File: src/rtl/pkc_noise_arbiter.sv
// pkc_noise_arbiter: shares one noise sample source between KeyGen and Enc.
// One requester owns the source for a full N-coefficient burst; coefficients
// at index >= ACTIVE_CNT are emitted as zero without consuming the source.
module pkc_noise_arbiter #(
  parameter int p          = 1049089,
  parameter int N          = 256,
  parameter int logP       = $clog2(p),
  parameter int logN       = $clog2(N),
  parameter int ACTIVE_CNT = N
) (
  input  logic            clk,
  input  logic            reset,
  input  logic            smp_valid,
  input  logic [logP-1:0] smp_data,
  output logic            smp_ready,
  input  logic            kg_req,
  input  logic            kg_ready,
  output logic            kg_valid,
  output logic [logP-1:0] kg_data,
  output logic            kg_done,
  input  logic            enc_req,
  input  logic            enc_ready,
  output logic            enc_valid,
  output logic [logP-1:0] enc_data,
  output logic            enc_done,
  output logic            abort,
  output logic [1:0]      grant_state,
  output logic [logN-1:0] coef_cnt
);
  typedef enum logic [1:0] {IDLE = 2'd0, GRANT_KG = 2'd1, GRANT_ENC = 2'd2} state_t;

  // one extra bit so ACTIVE_CNT == N is representable
  localparam logic [logN:0]   ACT  = (logN+1)'(ACTIVE_CNT);
  localparam logic [logN-1:0] LAST = logN'(N-1);

  state_t          state_q, state_d;
  logic [logN-1:0] cnt_q, cnt_d;
  logic            last_enc_q, last_enc_d;  // 1: Enc owned the previous burst

  logic            own_kg, own_req, own_rdy, active, o_valid, xfer;
  logic [logP-1:0] o_data;

  // next-state and combinational datapath; reset forces every output low
  always_comb begin
    state_d    = state_q;
    cnt_d      = cnt_q;
    last_enc_d = last_enc_q;
    own_kg     = (state_q == GRANT_KG);
    own_req    = own_kg ? kg_req : enc_req;
    own_rdy    = own_kg ? kg_ready : enc_ready;
    active     = ({1'b0, cnt_q} < ACT);
    o_valid    = 1'b0;
    o_data     = '0;
    xfer       = 1'b0;
    smp_ready  = 1'b0;
    kg_valid   = 1'b0;
    kg_data    = '0;
    kg_done    = 1'b0;
    enc_valid  = 1'b0;
    enc_data   = '0;
    enc_done   = 1'b0;
    abort      = 1'b0;
    if (!reset) begin
      case (state_q)
        IDLE: begin
          // round robin on a tie: the requester that did not own last time wins
          if (kg_req && (!enc_req || last_enc_q)) state_d = GRANT_KG;
          else if (enc_req)                      state_d = GRANT_ENC;
        end
        GRANT_KG, GRANT_ENC: begin
          if (!own_req) begin
            // owner walked away: no transfer this cycle, release the source
            abort      = 1'b1;
            state_d    = IDLE;
            cnt_d      = '0;
            last_enc_d = !own_kg;
          end else begin
            // masked coefficients are always-valid zeros and leave the source alone
            o_valid   = active ? smp_valid : 1'b1;
            o_data    = active ? smp_data : '0;
            smp_ready = active && own_rdy;
            xfer      = o_valid && own_rdy;
            if (xfer) begin
              if (cnt_q == LAST) begin
                kg_done    = own_kg;
                enc_done   = !own_kg;
                state_d    = IDLE;
                cnt_d      = '0;
                last_enc_d = !own_kg;
              end else begin
                cnt_d = cnt_q + logN'(1);
              end
            end
          end
          kg_valid  = own_kg && o_valid;
          kg_data   = own_kg ? o_data : '0;
          enc_valid = !own_kg && o_valid;
          enc_data  = own_kg ? '0 : o_data;
        end
        default: state_d = IDLE;
      endcase
    end
  end

  // state, burst counter and round-robin history
  always_ff @(posedge clk) begin
    if (reset) begin
      state_q    <= IDLE;
      cnt_q      <= '0;
      last_enc_q <= 1'b1;
    end else begin
      state_q    <= state_d;
      cnt_q      <= cnt_d;
      last_enc_q <= last_enc_d;
    end
  end

  assign grant_state = reset ? 2'd0 : state_q;
  assign coef_cnt    = reset ? '0 : cnt_q;
endmodule

File: config.mk
export PLATFORM = asap7
export DESIGN_NAME = pkc_noise_arbiter
export DESIGN_NICKNAME = d
export VERILOG_FILES = /design/src/rtl/pkc_noise_arbiter.sv
export SDC_FILE = /design/constraint.sdc
export NUM_CORES = 1
export LEC_CHECK = 0
export BUFFER_PORTS_ARGS = -buffer_cell BUFx3_ASAP7_75t_R
export CORE_MARGIN = 1
export CORE_UTILIZATION = 47
export CORNER = BC
export DETAILED_ROUTE_END_ITERATION = 6
export PLACE_DENSITY = 0.93
export RECOVER_POWER = 100
export SLEW_MARGIN = 30
export SYNTH_ARGS = -nofsm -noshare
export SYNTH_HDL_FRONTEND = slang
export SYNTH_SLANG_ARGS = --single-unit
export TNS_END_PERCENT = 10
File: constraint.sdc
# times in ps, capacitances in fF
create_clock -name clk -period 260 [get_ports clk]
set_input_delay 26 -clock clk [delete_from_list [all_inputs] [get_ports clk]]
set_output_delay 26 -clock clk [all_outputs]
set_load 5 [all_outputs]
# Word level (Yosys, flattened, before mapping)
# Cells that the tools add are included.
[word_totals]
register_bits = 11
out_inout_bits = 58
[op_classes]
n_addsub = 1
n_eq_ne = 8
n_mux = 46
n_reduce_logical = 12
[op_table]
columns = ["cell", "n"]
rows = [
  ["$mux W21", 7],
  ["$mux W8", 4],
  ["$mux W1", 28],
  ["$mux W2", 6],
  ["$ne A3 B3 Y1 const B", 3],
  ["$add A8 B1 Y8 const B", 1],
  ["$eq A8 B8 Y1 const B", 1],
  ["$reduce_and A3 Y1", 2],
  ["$logic_and A1 B1 Y1", 4],
  ["$ne A2 B1 Y1 const B", 2],
  ["$pmux W2 S2", 1],
  ["$eq A2 B1 Y1 const B", 1],
  ["$eq A2 B2 Y1 const B", 1],
  ["$logic_not A1 Y1", 2],
  ["$logic_not A2 Y1", 1],
  ["$reduce_and A2 Y1", 1],
  ["$reduce_or A2 Y1", 1],
  ["$logic_or A1 B1 Y1", 1],
]

# Longest topological paths before layout
# Gate-level depths: netlist (run 1).
[logic_depth]
word_depth = 8
ltp_mapped = 7
ltp_nobuf = 5

# Worst setup path after synthesis (run 1)
# Ideal clock, no wire load.
[synth_timing]
kind = "reg-to-output"
startpoint = "register state_q[1]"
endpoint = "output port enc_data[10]"
arrival_ps = 165.9
t_required_ps = 234.0
path_slack_ps = 68.1
stages_incl_launch_ff = 6
n_path_buf = 2
path_cell_list = "DFFHQNx1 -> BUFx2 -> NOR2x1 -> AND3x1 -> BUFx2 -> AND2x2"
[synth_via]
elab_chain_cells = 6
[synth_lines]
columns = ["item", "line_no", "source"]
rows = [
  ["start: declaration", "36", "state_t state_q, state_d;"],
  ["start signal: assignment", "112", "state_q <= state_d;"],
  ["$eq A2 B1 Y1", "48, 64", ""],
  ["$mux W1", "49", "own_req = own_kg ? kg_req : enc_req;"],
  ["$mux W21", "71", "if (!own_req) begin"],
  ["$mux W21", "98", "enc_data = own_kg ? '0 : o_data;"],
  ["$mux W21 *", "64", "case (state_q)"],
  ["$mux W21 *", "63", "if (!reset) begin"],
  ["end: declaration", "24", "output logic [logP-1:0] enc_data,"],
]
# Mark *: on every way between the ends. The rest lies on a longest branch, timed or not.

# Worst setup path after layout (run 1)
[layout_timing]
startpoint = "register state_q[1]"
endpoint = "output port kg_done"
[layout_via]
elab_chain_cells = 7
[layout_lines]
columns = ["item", "line_no", "source"]
rows = [
  ["$eq A2 B1 Y1", "48, 64", ""],
  ["$mux W1", "50", "own_rdy = own_kg ? kg_ready : enc_ready;"],
  ["$logic_and A1 B1 Y1", "82", "xfer = o_valid && own_rdy;"],
  ["$mux W1", "83", "if (xfer) begin"],
  ["$mux W1", "71", ""],
  ["$mux W1 *", "64", ""],
  ["$mux W1 *", "63", ""],
  ["end: declaration", "20", "output logic kg_done,"],
]
# Marks and branches as above.

==> run_results.csv, run 1 <==
group,metric,value,unit
cells_and_area,fin_nets,256,
setup_path,crit_type,"flip-flop to primary output",
setup_path,required,234,ps
grt,grt_usage,8.79,%
detailed_routing,wl_m3,213,um
grt,grt_max_degree,24,
pwr,p_per_area,7380,nW/um^2
cells_and_area,seqCellArea,3.21,sq um
detailed_routing,ant_nets,0,
synth,synth_xor_area_share,0.997,%
setup_path,crit_path_end_kind,"primary output",
synth,postSynthCellCount,147,
synth,synthAdderAreaFrac,0,%
floorplanning,initial_core_util,49.1,%
pwr,combPwrFrac,36.3,%
pwr,max-vdd-ir-drop,5480,uV
detailed_routing,drc_errors,0,
synth,synth_comb_area_leader,"simple AND/OR/NAND/NOR gates",
sta,setup-violations-final,0,
placed_design,port_buffers,85,
setup_path,crit_slowest_cell,"DFFHQNx1",
sta,finClkSkew,1.80,ps
job,max_cap_violations,0,
setup_path,crit_fanout,8,
floorplanning,core_region_area,32.8,sq um
setup_path,cp-start-kind,"flip-flop",
cells_and_area,fillers,203,
pwr,p_leak,16.3,nW
floorplanning,die_w,7.85,um
detailed_routing,m2Wirelength,128,um
synth,synth.avg_cell_area,0.109,sq um
sta,fmax,4090,MHz
sta,layout_min_cycle_time,244,ps
synth,yosys.area_share.simple,48.2,%
sta,finalHoldWorstSlack,10.7,ps
sta,hold_viol,0,
sta,maxSlewHeadroom,68.0,%
setup_path,worstPathCellList,"BUFx2 -> INVx1 -> OA21x2 -> OA211x2 -> AND2x2 -> BUFx3",
placed_design,routabilityCongestion,0.577,
floorplanning,ios,86,
setup_path,path_delay_family,"buffers and inverters",
clock_tree,cts.sinks,11,
detailed_routing,avgViaCountPerCell,5.91,
floorplanning,die_y,7.85,um
clock_tree,clk_pin_slew,16,ps
outcome,status,"completed",
cells_and_area,diodes,0,
pwr,clockPowerShare,24.8,%
grt,grt-ovfl-total,0,
detailed_routing,wl_per_cell,1.60,um
floorplanning,die_area,61.6,sq um
clock_tree,clk_latency,30,ps
worst_hold_path,hold_class,"input port to flip-flop",
clock_tree,post_cts_resized,0,
detailed_routing,route.m4.wl,31,um
synth,synth.top_cells.by_area,"AND2x2 26%, DFFHQNx1 20%, NOR2x1 7.6%",
grt,grt_pass1_wl,672,um
placed_design,dpl_cell_area,24.0,sq um
setup_path,crit_buf_inv,3,
synth,synth_cell_types,24,
detailed_routing,wl,431,um
clock_tree,cts_hold_buf,0,
synth,synth_top_area_cell,"AND2x2",
clock_tree,numCtsBuffers,3,
clock_tree,cts_setup_buffers,0,
synth,syn_nets,175,
worst_hold_path,holdPathStages,2,
synth,yosysSeqAreaShare,19.9,%
sta,maxSlewViolCount,0,
synth,synth_compound_area_share,22.8,%
cells_and_area,syn2layout_area_growth,45.7,%
synth,ys_ff_latch,11,
grt,grt_pass1_vias,1519,
detailed_routing,vias,1589,
synth,async_flop_share,0,%
sta,rsz0062_at_grt,"false",
clock_tree,ctsLongestPathBuffers,2,
detailed_routing,drt_pass1_iterations,2,
synth,synth_top_flop_cell,"DFFHQNx1",
pwr,p_switching,0.0000573,W
placed_design,hpwlAfterDp,374,um
detailed_routing,drtIter0Drc,18,
sta,tightest_slew,103,ps
clock_tree,h-tree-depth,1,
synth,synth_area,16.1,sq um
setup_path,rr_worst_depth,6,
clock_tree,cts_tree,"done",
cells_and_area,stdcell_area,23.4,sq um
cells_and_area,drive_above_1_share,69.2,%
sta,tns,0,ps
pwr,power_frac_seq,39.0,%
floorplanning,rows,21,
pwr,intPower,0.000116,W
setup_path,crit_cells,6,
cells_and_area,multiInputGateArea,11.6,sq um
clock_tree,root_buffer,"BUFx2",
pwr,p_sw_share,33.2,%
synth,ys_warn_count,1,
setup_path,cp_slowest_stage_delay,50,ps
sta,finalCritPeriodShare,94.0,%
synth,yosysTopAreaCellShare,25.6,%
setup_path,crit_arrival,218,ps
[flip-flops by register name, indices dropped and copies added (netlist names)]
register and count:
state_q 2, last_enc_q 1, cnt_q 8
[final timing paths]
kind,from,to,slack (ps)
max reg2reg,state_q[1],last_enc_q,65
min,kg_req,state_q[0],11
min reg2reg,cnt_q[7],cnt_q[7],43
max,state_q[1],kg_done,16
[routing by layer]
layer	track usage (%)	up-vias	share of wire, %
M7	0	-	0
M6	0	0	0
M5	7.64	0	13
M4	3.54	84	7.2
M3	17.6	114	49
M2	14.9	742	30
M1	-	649	-
[power by group through the flow]
stage | Combinational, W | Clock [W] | Sequential [W]
after global placement | 0.0000644 | 0 | 0.0000696
after CTS | 0.0000649 | 0.0000438 | 0.0000674
after global routing | 0.0000650 | 0.0000459 | 0.0000675
after detailed placement | 0.0000648 | 0 | 0.0000697
final | 0.0000627 | 0.0000428 | 0.0000674
after floorplan | 0.0000411 | 0 | 0.0000690
[stage by stage]
step	worst slack (ps)	cells	total power [W]	utilization, %
floorplan	68.1	147	0.000110	-
global placement	50.5	265	0.000134	73.2
detailed placement	48.9	265	0.000135	73.2
CTS	21.3	269	0.000176	74.1
global route	8.56	269	0.000178	71.5
finish	15.6	269	0.000173	71.5
[Yosys cell counts, drive strengths merged (3+ instances only)]
master,instances
AND2,47
AND3,9
AND4,3
AO21,4
BUF,11
DFFHQN,11
INV,8
NAND2,4
NOR2,14
OA21,7
OA211,6
OAI21,5
OR3,5
[kinds of logic (layout without fill, tap and decap cells)]
| kind of cell | Yosys count | after routing |
|---|---|---|
| flops | 11 | 11 |
| simple gates | 87 | 87 |
| buf+inv | 19 | 99 |
| compound gates | 29 | 29 |
| xor+xnor | 1 | 1 |
[cells in the final DEF, fill, tap and decap left out]
cell type and instances:
AO32x1 1, DFFHQNx1 11, OR3x1 5, OR2x2 2, AND2x2 47, OA211x2 6, BUFx3 30, AND4x1 3
OR4x1 2, NAND2x1 4, XOR2x2 1, INVx1 8, AO31x2 1, AO21x1 4, AO211x2 2, BUFx2 61
AND3x1 9, OA21x2 7, OAI21x1 5, AOI211x1 1, AOI21x1 1, NAND3x1 1, AOI221x1 1, NOR2x1 14
[layout make-up]
class                           count  area share (%)
Tap cell                           42            5.23
Timing Repair Buffer               87            28.9
Inverter                            8            1.49
Sequential cell                    11            13.7
Clock buffer                        4            1.24
Multi-Input combinational cell    117            49.4
[worst register-to-register path, stage by stage, from the launching register on]
cell	delay, ps
DFFHQNx1	50
BUFx2	29
INVx1	19
OA21x2	21
OA211x2	32
NAND3x1	21
AO31x2	18
(Power assumes the default switching activity.)
==> run 2, diff against run 1 <==
--- a/config.mk
+++ b/config.mk
@@ -5,12 +5,13 @@
 export SDC_FILE = /design/constraint.sdc
 export NUM_CORES = 1
 export LEC_CHECK = 0
+export ABC_AREA = 1
 export BUFFER_PORTS_ARGS = -buffer_cell BUFx3_ASAP7_75t_R
 export CORE_MARGIN = 1
-export CORE_UTILIZATION = 47
+export CORE_UTILIZATION = 50
 export CORNER = BC
 export DETAILED_ROUTE_END_ITERATION = 6
-export PLACE_DENSITY = 0.93
+export PLACE_DENSITY = 0.94
 export RECOVER_POWER = 100
 export SLEW_MARGIN = 30
 export SYNTH_ARGS = -nofsm -noshare
==> run 2 against run 1 <==
  * Worst hold slack gained 9.2 ps
  * Non-clock buffer count grew 1
  * Clock skew grew 0.28 ps
  * First-iteration DRC count grew 44%
  * Critical path type unchanged
  * Sequential share of layout area shrank 1.7 points
  * Register-to-register slack lost 16 ps
  * Largest cell class unchanged
  * Largest power group is now combinational cells
==> run_results.csv, run 2 <==
group,metric,value,unit
synth,synth_cell_types,22,
clock_tree,cts_hold_buf,0,
detailed_routing,drtIter0Drc,26,
sta,layout_min_cycle_time,247,ps
detailed_routing,wl_per_cell,1.66,um
outcome,status,"completed",
clock_tree,ctsLongestPathBuffers,2,
setup_path,path_delay_family,"simple AND/OR/NAND/NOR gates",
grt,grt-ovfl-total,0,
placed_design,port_buffers,85,
cells_and_area,final_cell_mix,"60 x BUFx2, 46 x AND3x1, 32 x NOR2x1, 32 x BUFx3, 26 x NAND2x1",
synth,postSynthCellCount,193,
setup_path,crit_type,"flip-flop to primary output",
synth,yosysTopAreaCellShare,20.6,%
placed_design,routabilityCongestion,0.554,
synth,ys_warn_count,1,
pwr,power_frac_seq,30.2,%
sta,maxSlewViolCount,0,
cells_and_area,fin_nets,302,
setup_path,crit_slowest_cell,"DFFHQNx2",
pwr,max-vdd-ir-drop,2900,uV
synth,synth_area,19.5,sq um
setup_path,crit_fanout,8,
setup_path,crit_arrival,221,ps
sta,fmax,4050,MHz
detailed_routing,vias,1923,
cells_and_area,fillers,230,
setup_path,worstPathCellList,"INVx2 -> NOR2x1 -> NOR2x1 -> NOR2x1 -> OA211x2 -> BUFx3",
setup_path,cp_slowest_stage_delay,59,ps
pwr,intPower,0.000136,W
cells_and_area,diodes,0,
pwr,p_sw_share,47.1,%
job,max_cap_violations,0,
clock_tree,clk_pin_slew,17,ps
grt,grt_max_degree,25,
grt,grt_usage,9.31,%
pwr,p_leak,17.4,nW
sta,finClkSkew,2.09,ps
synth,synth_most_common_cell,"AND3x1",
sta,setup-violations-final,0,
clock_tree,h-tree-depth,1,
sta,rsz0062_at_grt,"false",
synth,synth_top_flop_cell,"DFFHQNx1",
setup_path,crit_buf_inv,2,
clock_tree,cts_tree,"done",
synth,synth.avg_cell_area,0.101,sq um
pwr,p_per_area,9570,nW/um^2
detailed_routing,wl,526,um
synth,syn_nets,221,
floorplanning,die_y,8.25,um
synth,synth_top_area_cell,"AND3x1",
cells_and_area,largest_register_ff_count,8,
setup_path,required,234,ps
setup_path,cp_common_cell,"NOR2x1",
setup_path,cp-start-kind,"flip-flop",
synth,synth_commonest_cells,"46 x AND3x1, 31 x NOR2x1, 26 x NAND2x1",
synth,synth.top_cells.by_area,"AND3x1 21%, DFFHQNx1 16%, NOR2x1 14%",
clock_tree,root_buffer,"BUFx2",
cells_and_area,reg_top3,"cnt_q (8), state_q (2), last_enc_q (1)",
floorplanning,rows,22,
cells_and_area,drive_above_1_share,38.8,%
detailed_routing,drt_pass1_iterations,3,
synth,ys_ff_latch,11,
clock_tree,clk_latency,30,ps
placed_design,hpwlAfterDp,430,um
detailed_routing,ant_nets,0,
detailed_routing,avgViaCountPerCell,6.07,
pwr,p_switching,0.000122,W
sta,maxSlewHeadroom,61.8,%
floorplanning,initial_core_util,52.9,%
pwr,clockPowerShare,16.7,%
cells_and_area,top_register,"cnt_q",
sta,tns,0,ps
synth,yosysSeqAreaShare,16.4,%
floorplanning,ios,86,
detailed_routing,drc_errors,0,
floorplanning,die_w,8.25,um
grt,grt_pass1_wl,810,um
sta,finalCritPeriodShare,94.9,%
cells_and_area,fin_util,73.1,%
synth,async_flop_share,0,%
sta,tightest_slew,122,ps
floorplanning,core_region_area,36.9,sq um
setup_path,crit_path_end_kind,"primary output",
pwr,combPwrFrac,53.1,%
cells_and_area,syn2layout_area_growth,38.2,%
sta,hold_viol,0,
sta,finalHoldWorstSlack,19.9,ps
cells_and_area,mostFrequentLayoutCell,"BUFx2",
floorplanning,die_area,68.0,sq um
worst_hold_path,hold_class,"input port to flip-flop",
grt,grt_pass1_vias,1687,
clock_tree,cts.sinks,11,
clock_tree,numCtsBuffers,3,
## run 2: cell types whose count changed after synthesis, moves of 3 or more
cell     before  now
AO21x1        4    1
OA211x2       6    1
AND3x1        9   46
OAI21x1       5   11
NOR2x1       14   31
NAND2x1       4   26
AOI21x1       1   18
OR3x1         5    0
INVx1         8   19
AND2x2       47    3
OA21x2        7    1
## run 2: power groups by stage
stage | combinational (W) | clock (W) | sequential [W]
final | 0.000137 | 0.0000430 | 0.0000780
after CTS | 0.000142 | 0.0000436 | 0.0000776
after detailed placement | 0.000142 | 0 | 0.0000799
after global placement | 0.000141 | 0 | 0.0000798
after global routing | 0.000142 | 0.0000460 | 0.0000783
after floorplan | 0.000112 | 0 | 0.0000757
## run 2: cells by family after synthesis
kind of cell | Yosys count | share of synthesized area (%)
compound gates | 32 | 18.9
simple gates | 113 | 51.8
xor+xnor | 3 | 2.46
flops | 11 | 16.4
buf+inv | 34 | 10.4
## run 2: worst register-to-register path: stages (launching register included)
cell and delay [ps]:
DFFHQNx1 59, INVx4 13, NAND2x2 16, NOR2x1 17, NOR2x2 27, INVx4 13
AOI21x1 30, NAND2x1 14, AOI21x1 10
## run 2: layout make-up
| cell class | count | area (sq um) | share of cell area, % |
|---|---|---|---|
| clock buffer | 4 | 0.292 | 1.08 |
| inverter | 22 | 1.06 | 3.95 |
| multi-input combinational | 148 | 14.2 | 52.8 |
| sequential | 11 | 3.22 | 11.9 |
| tap | 44 | 1.28 | 4.76 |
| timing repair buffer | 88 | 6.88 | 25.5 |
## run 2: per-layer routing
layer	GRT usage (%)	vias to the layer above	wire length, um
M1	-	791	-
M2	21.4	959	200
M3	16.7	150	214
M4	4.73	23	93
M5	2.77	0	18
M6	0	0	0
M7	0	-	0
## run 2: timing repair
item                                    in CTS  in global routing
endpoints found under the setup margin       0                  1
setup buffers                                0                  0
resized for setup                            0                  1
## run 2: path summary, 6_finish.rpt
kind              cells past startpoint        from  slack [ps]         end
setup / recovery                      6  state_q[1]          13   smp_ready
hold / removal                        2       reset          20    cnt_q[5]
setup reg to reg                      8  state_q[0]          49    cnt_q[3]
hold reg to reg                       3  last_enc_q          46  last_enc_q
## run 2: metrics by stage
| stage | total power [W] | cells | worst slack [ps] | instance area [sq um] |
|---|---|---|---|---|
| 3_5_place_dp | 0.000222 | 313 | 42.7 | 27.5 |
| 4_1_cts | 0.000263 | 317 | 7.92 | 27.8 |
| 6_report | 0.000258 | 317 | 13.3 | 27.0 |
| 3_3_place_gp | 0.000221 | 313 | 45.9 | 27.5 |
| 2_1_floorplan | 0.000188 | 193 | 67.4 | 19.5 |
| 5_1_grt | 0.000267 | 317 | 5.74 | 27.0 |
